**src/rtl/add_scheduler.sv**
```systemverilog
// -----------------------------------------------------------------------------
// add_scheduler
//
// Time-shares one external WORD-bit carry-lookahead adder slice between two
// requesters. An accepted W-bit add (W = WORD*SLICES) is computed over SLICES
// consecutive passes, least-significant slice first. The carry out of each
// pass is registered and fed back as the carry into the next pass.
//
// Ports
//   clk, rst                    clock and synchronous active-high reset
//   req0_valid/ready/a/b        requester 0 handshake and operands
//   req1_valid/ready/a/b        requester 1 handshake and operands
//   slice_a, slice_b, slice_cin operand slice and carry driven to the CLA slice
//   slice_s, slice_cout         combinational sum/carry returned by the slice
//   res_valid, res_ready        result handshake
//   res_sum, res_cout, res_id   W-bit sum, final carry, owning requester
//
// Timing: a request accepted in cycle N is presented from cycle N+SLICES+1 and
// held until consumed. The block then spends one cycle in idle, giving one add
// every SLICES+2 cycles under continuous demand.
// -----------------------------------------------------------------------------
module add_scheduler #(
   parameter int unsigned WORD   = 16,
   parameter int unsigned SLICES = 2
) (
   input  logic                     clk,
   input  logic                     rst,

   input  logic                     req0_valid,
   output logic                     req0_ready,
   input  logic [WORD*SLICES-1:0]   req0_a,
   input  logic [WORD*SLICES-1:0]   req0_b,

   input  logic                     req1_valid,
   output logic                     req1_ready,
   input  logic [WORD*SLICES-1:0]   req1_a,
   input  logic [WORD*SLICES-1:0]   req1_b,

   output logic [WORD-1:0]          slice_a,
   output logic [WORD-1:0]          slice_b,
   output logic                     slice_cin,
   input  logic [WORD-1:0]          slice_s,
   input  logic                     slice_cout,

   output logic                     res_valid,
   input  logic                     res_ready,
   output logic [WORD*SLICES-1:0]   res_sum,
   output logic                     res_cout,
   output logic                     res_id
);

   localparam int unsigned W    = WORD * SLICES;
   localparam int unsigned IdxW = (SLICES > 1) ? $clog2(SLICES) : 1;
   localparam logic [IdxW-1:0] LastIdx = IdxW'(SLICES - 1);

   typedef enum logic [1:0] {
      StIdle,
      StRun,
      StDone
   } state_e;

   // --------------------------------------------------------------------------
   // State
   // --------------------------------------------------------------------------
   state_e          state_q, state_d;
   logic [IdxW-1:0] idx_q,   idx_d;
   logic [W-1:0]    a_q,     a_d;
   logic [W-1:0]    b_q,     b_d;
   logic            id_q,    id_d;
   logic            prio_q,  prio_d;   // 0: requester 0 wins a tie
   logic            carry_q, carry_d;  // carry out of the previous pass
   logic [W-1:0]    sum_q,   sum_d;
   logic            cout_q,  cout_d;

   logic            grant0;
   logic            grant1;

   // --------------------------------------------------------------------------
   // Round-robin arbitration. Ready is only offered in idle, only to a valid
   // requester, and never while reset is asserted.
   // --------------------------------------------------------------------------
   always_comb begin
      grant0 = 1'b0;
      grant1 = 1'b0;
      if ((state_q == StIdle) && !rst) begin
         if (req0_valid && req1_valid) begin
            grant0 = ~prio_q;
            grant1 = prio_q;
         end else begin
            grant0 = req0_valid;
            grant1 = req1_valid;
         end
      end
   end

   assign req0_ready = grant0;
   assign req1_ready = grant1;

   // --------------------------------------------------------------------------
   // Slice datapath: select the current operand slice; everything is zero
   // outside RUN so the shared adder sees quiet inputs.
   // --------------------------------------------------------------------------
   always_comb begin
      slice_a   = '0;
      slice_b   = '0;
      slice_cin = 1'b0;
      if (state_q == StRun) begin
         for (int unsigned i = 0; i < SLICES; i++) begin
            if (idx_q == IdxW'(i)) begin
               slice_a = a_q[i*WORD +: WORD];
               slice_b = b_q[i*WORD +: WORD];
            end
         end
         // The first pass starts a fresh add; later passes chain the carry.
         slice_cin = (idx_q != '0) ? carry_q : 1'b0;
      end
   end

   // --------------------------------------------------------------------------
   // Next-state logic
   // --------------------------------------------------------------------------
   always_comb begin
      state_d = state_q;
      idx_d   = idx_q;
      a_d     = a_q;
      b_d     = b_q;
      id_d    = id_q;
      prio_d  = prio_q;
      carry_d = carry_q;
      sum_d   = sum_q;
      cout_d  = cout_q;

      unique case (state_q)
         StIdle: begin
            if (grant0 || grant1) begin
               a_d     = grant1 ? req1_a : req0_a;
               b_d     = grant1 ? req1_b : req0_b;
               id_d    = grant1;
               // The requester just served loses the next tie.
               prio_d  = grant0;
               idx_d   = '0;
               carry_d = 1'b0;
               state_d = StRun;
            end
         end

         StRun: begin
            for (int unsigned i = 0; i < SLICES; i++) begin
               if (idx_q == IdxW'(i)) begin
                  sum_d[i*WORD +: WORD] = slice_s;
               end
            end
            carry_d = slice_cout;
            if (idx_q == LastIdx) begin
               cout_d  = slice_cout;
               state_d = StDone;
            end else begin
               idx_d = idx_q + IdxW'(1);
            end
         end

         StDone: begin
            // Result registers are untouched here, so the output stays stable
            // until the consumer takes it.
            if (res_ready) begin
               state_d = StIdle;
            end
         end

         default: begin
            state_d = StIdle;
         end
      endcase
   end

   // --------------------------------------------------------------------------
   // Registers
   // --------------------------------------------------------------------------
   always_ff @(posedge clk) begin
      if (rst) begin
         state_q <= StIdle;
         idx_q   <= '0;
         a_q     <= '0;
         b_q     <= '0;
         id_q    <= 1'b0;
         prio_q  <= 1'b0;
         carry_q <= 1'b0;
         sum_q   <= '0;
         cout_q  <= 1'b0;
      end else begin
         state_q <= state_d;
         idx_q   <= idx_d;
         a_q     <= a_d;
         b_q     <= b_d;
         id_q    <= id_d;
         prio_q  <= prio_d;
         carry_q <= carry_d;
         sum_q   <= sum_d;
         cout_q  <= cout_d;
      end
   end

   // --------------------------------------------------------------------------
   // Outputs
   // --------------------------------------------------------------------------
   assign res_valid = (state_q == StDone);
   assign res_sum   = sum_q;
   assign res_cout  = cout_q;
   assign res_id    = id_q;

endmodule

```
**config.mk**
```make
export PLATFORM = ihp-sg13g2
export DESIGN_NAME = add_scheduler
export DESIGN_NICKNAME = d
export VERILOG_FILES = /design/src/rtl/add_scheduler.sv
export SDC_FILE = /design/constraint.sdc
export NUM_CORES = 1
export LEC_CHECK = 0
export ABC_AREA = 1
export ABC_CLOCK_PERIOD_IN_PS = 900
export BUFFER_PORTS_ARGS = -buffer_cell sg13g2_buf_2
export CAP_MARGIN = 20
export CORE_ASPECT_RATIO = 1.1
export CORE_UTILIZATION = 23
export DETAILED_ROUTE_END_ITERATION = 10
export SYNTH_ARGS = -nofsm -noshare
export SYNTH_HDL_FRONTEND = slang
export SYNTH_SLANG_ARGS = --single-unit
```
**constraint.sdc**
```tcl
create_clock -name clk -period 0.9 [get_ports clk]
set_input_delay 0.18 -clock clk [delete_from_list [all_inputs] [get_ports clk]]
set_output_delay 0.18 -clock clk [all_outputs]
set_load 0.005 [all_outputs]
```
==> results.txt, run 1 <==
Final Util = 0.3863
final instance area = 16950 sq um
I/O pins = 220
Reg2Reg Setup Slack = -0.44 ns
grt ovf = 0
Max FO, Critical Path = 8
peak supply drop = 11.99 mV
clock skew = 0.004325 ns
dominant synthesized flop cell = dfrbpq_1
Slew Viols, Final = 0
arrival time at the worst endpoint = 1.28 ns
Cells after Synth = 694
largest cells by area after synthesis = dfrbpq_1 50%, nand2b_1 11%, a21oi_1 9.2%, nand2_1 7.3%, o21ai_1 6.0%
largest net degree at the start of global routing = 17
max-fanout violation count = 1
Antenna Violating Nets Remaining = 0
number of register bits inferred by synthesis = 103
clk sinks = 103
worst flop-to-flop path endpoint = res_sum[24]
GRT Max-Usage Layer = Metal2
period utilization = 1.623
drt pass-1 iters = 4
Total GRT Usage = 0.06423
Synth top area share = 0.4955
crit end category = output pin
Global Route Metal3 Usage = 0.09461
via count = 5622
RSZ-0062 raised after global routing = yes
Final Critical Period = 1.461 ns
dpl cell area = 13740 sq um
port buffer count = 219
Detail Placement HPWL = 23200 um
FMAX = 684.7 MHz
most numerous cell in the Yosys netlist = nand2b_1
hold_sp = slice_s[14]
crit path kind = flip-flop to output pin
r2r startpoint = state_q[0]
first-pass GRT wire length = 43600 um
Slew @ Worst Pin = 0.2328 ns
count of final setup violators = 139
Worst Hold Class = primary input to flip-flop
failing checks = max-fanout violations, negative setup slack
DRT Wirelength = 29670 um
Startpoint Class = flip-flop
worst skew pair latency = 0.30 ns
clock tree buffer depth = 2
vias in the first global route = 6087
GRT Metal2 Usage = 0.1694
fin cells = 1150
Syn. warnings = 1
Max Cap Viol = 0
core area = 43880 sq um
R2R depth = 14
Via density = 4.889
Die Width = 235.6 um
CTS HTree Levels = 4
P per Cell Area = 797.7 nW/um^2
Hold Path Depth = 3
Fin. Hold Viols = 0
Final Wtd Congestion = 0.5450
CTS tree = built
Metal4 usage = 0
tap cells = 0
Cell Rows = 58
Initial Util = 0.2320
CTS Root Cell = buf_8
ant diodes = 0
fraction of layout cells with a size suffix above 1 = 0.4130
initial antenna violation count = 0
filler cell count = 2838
Yosys top cell by area = dfrbpq_1
Residual DRC = 0
drt first-iter violations = 268
PnR worst setup slack = -0.5605 ns
Place WS = -0.4052 ns
Netlist cell types = 17
status = finished, violations left
die area = 60240 sq um
Nets = 1293
Post-Syn Area per Cell = 14.67 sq um
post-synthesis sequential area ratio = 0.4955
Hold Crit Endpoint = res_sum[30]
Post-Synthesis Cell Area = 10180 sq um
area delta synth->final = 66.46%
CP required = 0.72 ns
routed length per instance = 25.80 um
Die Ht = 255.7 um
Leakage = 1814 nW
Placed Cells = 1075
Slew HR = 0.9072
cts bufs inserted = 17
clock slew at the register clock pins of the worst setup and hold paths = 0.03 ns
Post-synth top cells = 129 x nand2b_1, 103 x a21oi_1, 103 x dfrbpq_1, 103 x nand2_1, 67 x o21ai_1
==> metal layers <==
metal   wire length (um)  share of wire
Metal2             17560           0.59
Metal3             11880           0.40
Metal4               231         0.0078
Metal5                 0              0
==> cell families (layout without fill, tap and decap cells) <==
logic type,Yosys count,after routing,share of synthesized area
AO/OA/AOI/OAI,170,170,0.1515
AND/OR/NAND/NOR,306,306,0.2548
flip-flops,103,103,0.4955
buffers and inverters,114,468,0.09747
other,1,103,0.0007128
==> power by group <==
part	switching, mW	internal, mW
Sequential	0.156	6.69
Combinational	1.07	1.50
Clock	1.41	2.69
==> worst max-delay path by stage <==
| stage | start | endpoint | slack, ns |
|---|---|---|---|
| 2_1_floorplan | rst | b_q[10] | -0.04 |
| 3_3_place_gp | rst | a_q[9] | -0.37 |
| 3_5_place_dp | rst | a_q[23] | -0.41 |
| 4_1_cts | state_q[0] | slice_a[9] | -0.56 |
| 5_1_grt | state_q[0] | slice_a[10] | -0.66 |
| 6_report | state_q[0] | slice_a[9] | -0.56 |
==> critical path: stages, from the launching register on <==
cell and delay, ns:
dfrbpq_2 0.20, buf_8 0.07, inv_4 0.02, nor2_2 0.09, inv_2 0.05, nor2_2 0.09, buf_8 0.13, buf_16 0.08
nand2_2 0.04, o21ai_1 0.07, buf_2 0.12
==> registers in the layout, indices dropped and copies added, names as in the netlist <==
signal    count
state_q       2
res_sum      32
idx_q         1
res_id        1
res_cout      1
prio_q        1
carry_q       1
a_q          32
b_q          32
==> cell usage in the layout, fill, tap and decap left out, drive strengths merged <==
cell,n
nand2b,129
o21ai,67
a21oi,103
tiehi,103
nor2,4
nor3,1
dfrbpq,103
buf,398
nand3,65
inv,70
nor2b,1
nand2,106
==> per-stage QoR <==
stage                     hold WS (ns)  power (mW)  TNS, ns
after floorplan                 0.2731       7.786   -1.804
after global placement          0.2884       8.601   -34.54
after detailed placement        0.2907       8.631   -37.06
after CTS                      0.03835       13.55   -50.70
after global routing           0.02159       14.06   -65.79
final                          0.05623       13.52   -53.28
==> cell type report <==
| class | instances | area (sq um) | share of cell area |
|---|---|---|---|
| multi-input cells | 476 | 4645 | 0.2740 |
| inverters | 61 | 393.7 | 0.02323 |
| tie cells | 103 | 747.5 | 0.04410 |
| clock inverters | 9 | 48.99 | 0.002890 |
| flip-flops and latches | 103 | 5048 | 0.2978 |
| repair buffers | 381 | 5318 | 0.3137 |
| clock buffers | 17 | 749.3 | 0.04421 |
==> what timing repair did <==
action / CTS / global route
pin swaps: 84 / 25
hold buffers: 0 / 0
setup buffers: 54 / 14
endpoints found under the setup margin: 138 / 139
gates resized for setup: 236 / 40
Note: power is estimated with default switching activity, not from simulation.
==> inputs of run 2 (changes only) <==
--- a/config.mk
+++ b/config.mk
@@ -12,6 +12,7 @@
 export CORE_ASPECT_RATIO = 1.1
 export CORE_UTILIZATION = 23
 export DETAILED_ROUTE_END_ITERATION = 10
+export REMOVE_ABC_BUFFERS = 1
 export SYNTH_ARGS = -nofsm -noshare
 export SYNTH_HDL_FRONTEND = slang
 export SYNTH_SLANG_ARGS = --single-unit
==> results.txt, run 2 (synthesis results as in run 1) <==
Final Critical Period = 1.415 ns (was 1.461 ns)
Antenna Violating Nets Remaining = 0 (unchanged)
worst skew pair latency = 0.30 ns (about the same)
crit end category = output pin (unchanged)
fraction of layout cells with a size suffix above 1 = 0.3257 (was 0.4130)
max-fanout violation count = 1 (unchanged)
clock slew at the register clock pins of the worst setup and hold paths = 0.03 ns (about the same)
grt ovf = 0 (unchanged)
Worst path slowest cell = dfrbpq_2 (unchanged)
Cell Rows = 58 (unchanged)
FMAX = 706.6 MHz (was 684.7 MHz)
setup_tns = -50.54 ns (was -53.28 ns)
Slew @ Worst Pin = 0.1932 ns (was 0.2328 ns)
commonest non-fill, non-tap cell in the layout = buf_2 (unchanged)
Worst Hold Class = primary input to flip-flop (unchanged)
Final Wtd Congestion = 0.5714 (was 0.5450)
Detail Placement HPWL = 22950 um (was 23200 um)
Nets = 1285 (was 1293)
Metal4 wire length = 203 um (was 231 um)
Via density = 4.861 (was 4.889)
final instance area = 15910 sq um (was 16950 sq um)
Placed Cells = 1086 (was 1075)
port buffer count = 219 (unchanged)
core area = 43880 sq um (unchanged)
I/O pins = 220 (unchanged)
Fin. Hold Viols = 0 (unchanged)
Residual DRC = 0 (unchanged)
CP required = 0.72 ns (about the same)
peak supply drop = 16.55 mV (was 11.99 mV)
period utilization = 1.572 (was 1.623)
drt pass-1 iters = 4 (unchanged)
clock skew = 0.003102 ns (was 0.004325 ns)
Slew HR = 0.9230 (was 0.9072)
Leakage = 1859 nW (was 1814 nW)
Top Layer Used = Metal4 (unchanged)
die area = 60240 sq um (unchanged)
cts bufs inserted = 17 (unchanged)
failing checks = max-fanout violations, negative setup slack (unchanged)
Final Total Pwr = 13.12 mW (was 13.52 mW)
slowest stage delay, CP = 0.19 ns (was 0.20 ns)
R2R depth = 13 (was 14)
arrival time at the worst endpoint = 1.24 ns (was 1.28 ns)
dpl cell area = 13720 sq um (was 13740 sq um)
routed wl Metal3 = 13210 um (was 11880 um)
drt first-iter violations = 252 (was 268)
Max FO, Critical Path = 7 (was 8)
Metal2 WL = 14960 um (was 17560 um)
area delta synth->final = 56.22% (was 66.46%)
status = finished, violations left (unchanged)
CTS tree = built (unchanged)
Initial Util = 0.2320 (unchanged)
Reg2Reg Setup Slack = -0.48 ns (was -0.44 ns)
crit path kind = flip-flop to output pin (unchanged)
Hold Path Depth = 3 (unchanged)
largest net degree at the start of global routing = 17 (unchanged)
vias in the first global route = 5992 (was 6087)
clk sinks = 103 (unchanged)
Cell Chain, Critical Path = inv_2 > nor2_2 > buf_2 > nand2_2 > buf_8 > buf_8 > o21ai_1 > buf_2 (was buf_8 > inv_4 > nor2_2 > inv_2 > nor2_2 > buf_8 > buf_16 > nand2_2 > o21ai_1 > buf_2)
PnR worst setup slack = -0.5152 ns (was -0.5605 ns)
RSZ-0062 raised after global routing = yes (unchanged)
Die Width = 235.6 um (unchanged)
Slew Viols, Final = 0 (unchanged)
Startpoint Class = flip-flop (unchanged)
Max Cap Viol = 0 (unchanged)
via count = 5551 (was 5622)
first-pass GRT wire length = 40820 um (was 43600 um)
DRT Wirelength = 28370 um (was 29670 um)
filler cell count = 2892 (was 2838)
CTS HTree Levels = 4 (unchanged)
count of final setup violators = 139 (unchanged)
Total GRT Usage = 0.06035 (was 0.06423)
most frequent cells in the layout = 248 x buf_2, 129 x nand2b_1, 103 x tiehi (was 236 x buf_2, 129 x nand2b_1, 103 x tiehi)
fin cells = 1142 (was 1150)
routed length per instance = 24.84 um (was 25.80 um)
P per Cell Area = 825.1 nW/um^2 (was 797.7 nW/um^2)
initial antenna violation count = 0 (unchanged)
CTS Root Cell = buf_8 (unchanged)
tap cells = 0 (unchanged)
Die Ht = 255.7 um (unchanged)
ant diodes = 0 (unchanged)
clock tree buffer depth = 2 (unchanged)
run 2: cell types whose count changed in the layout (fill, tap and decap cells not counted), sizes merged:
cell	before	now
buf	398	390
run 2: final timing paths:
path | startpoint | endpoint
setup / recovery | state_q[0] | slice_b[15]
hold / removal | slice_s[15] | res_sum[15]
setup reg to reg | state_q[1] | a_q[30]
hold reg to reg | b_q[28] | b_q[28]
run 2: area by class of cell:
class / instances / area [sq um] / share of cell area
clock buffers: 17 / 749.3 / 0.04711
repair buffers: 373 / 4739 / 0.2979
flip-flops and latches: 103 / 5051 / 0.3176
inverters: 61 / 377.4 / 0.02373
multi-input cells: 476 / 4193 / 0.2636
clock inverters: 9 / 48.99 / 0.003080
tie cells: 103 / 747.5 / 0.04699
run 2: what timing repair did:
item / 4_1_cts / 5_1_grt
pin swaps: 45 / 60
gates resized for setup: 80 / 61
hold buffers: 0 / 0
endpoints found under the hold margin: 0 / 0
setup buffers: 13 / 17
setup endpoints to repair: 139 / 139
run 2: through the flow:
stage | setup WS, ns | util | hold slack, ns
CTS | -0.5145 | 0.3465 | 0.03179
global route | -0.6141 | 0.3625 | 0.03536
floorplan | -1.584 | - | 0.2327
finish | -0.5152 | 0.3625 | 0.05933
global placement | -0.3490 | 0.3125 | 0.2750
detailed placement | -0.4381 | 0.3127 | 0.2879
run 2: metal layers:
layer   global-route usage  up-vias
Metal5                   0        -
Metal2              0.1414     2406
Metal4                   0        0
Metal3              0.1031       38
Metal1                   -     3107
run 2: power by group:
group	total, mW	internal (mW)	switching [mW]
combinational	2.19	1.26	0.929
sequential	6.81	6.69	0.127
clock	4.12	2.69	1.42
total	13.1	10.6	2.48
run 2: worst max-delay path: cells and delay by family (launching register included):
| kind | cells | cell delay, ns |
|---|---|---|
| compound gates | 1 | 0.13 |
| buf+inv | 5 | 0.45 |
| flops | 1 | 0.19 |
| simple gates | 2 | 0.17 |
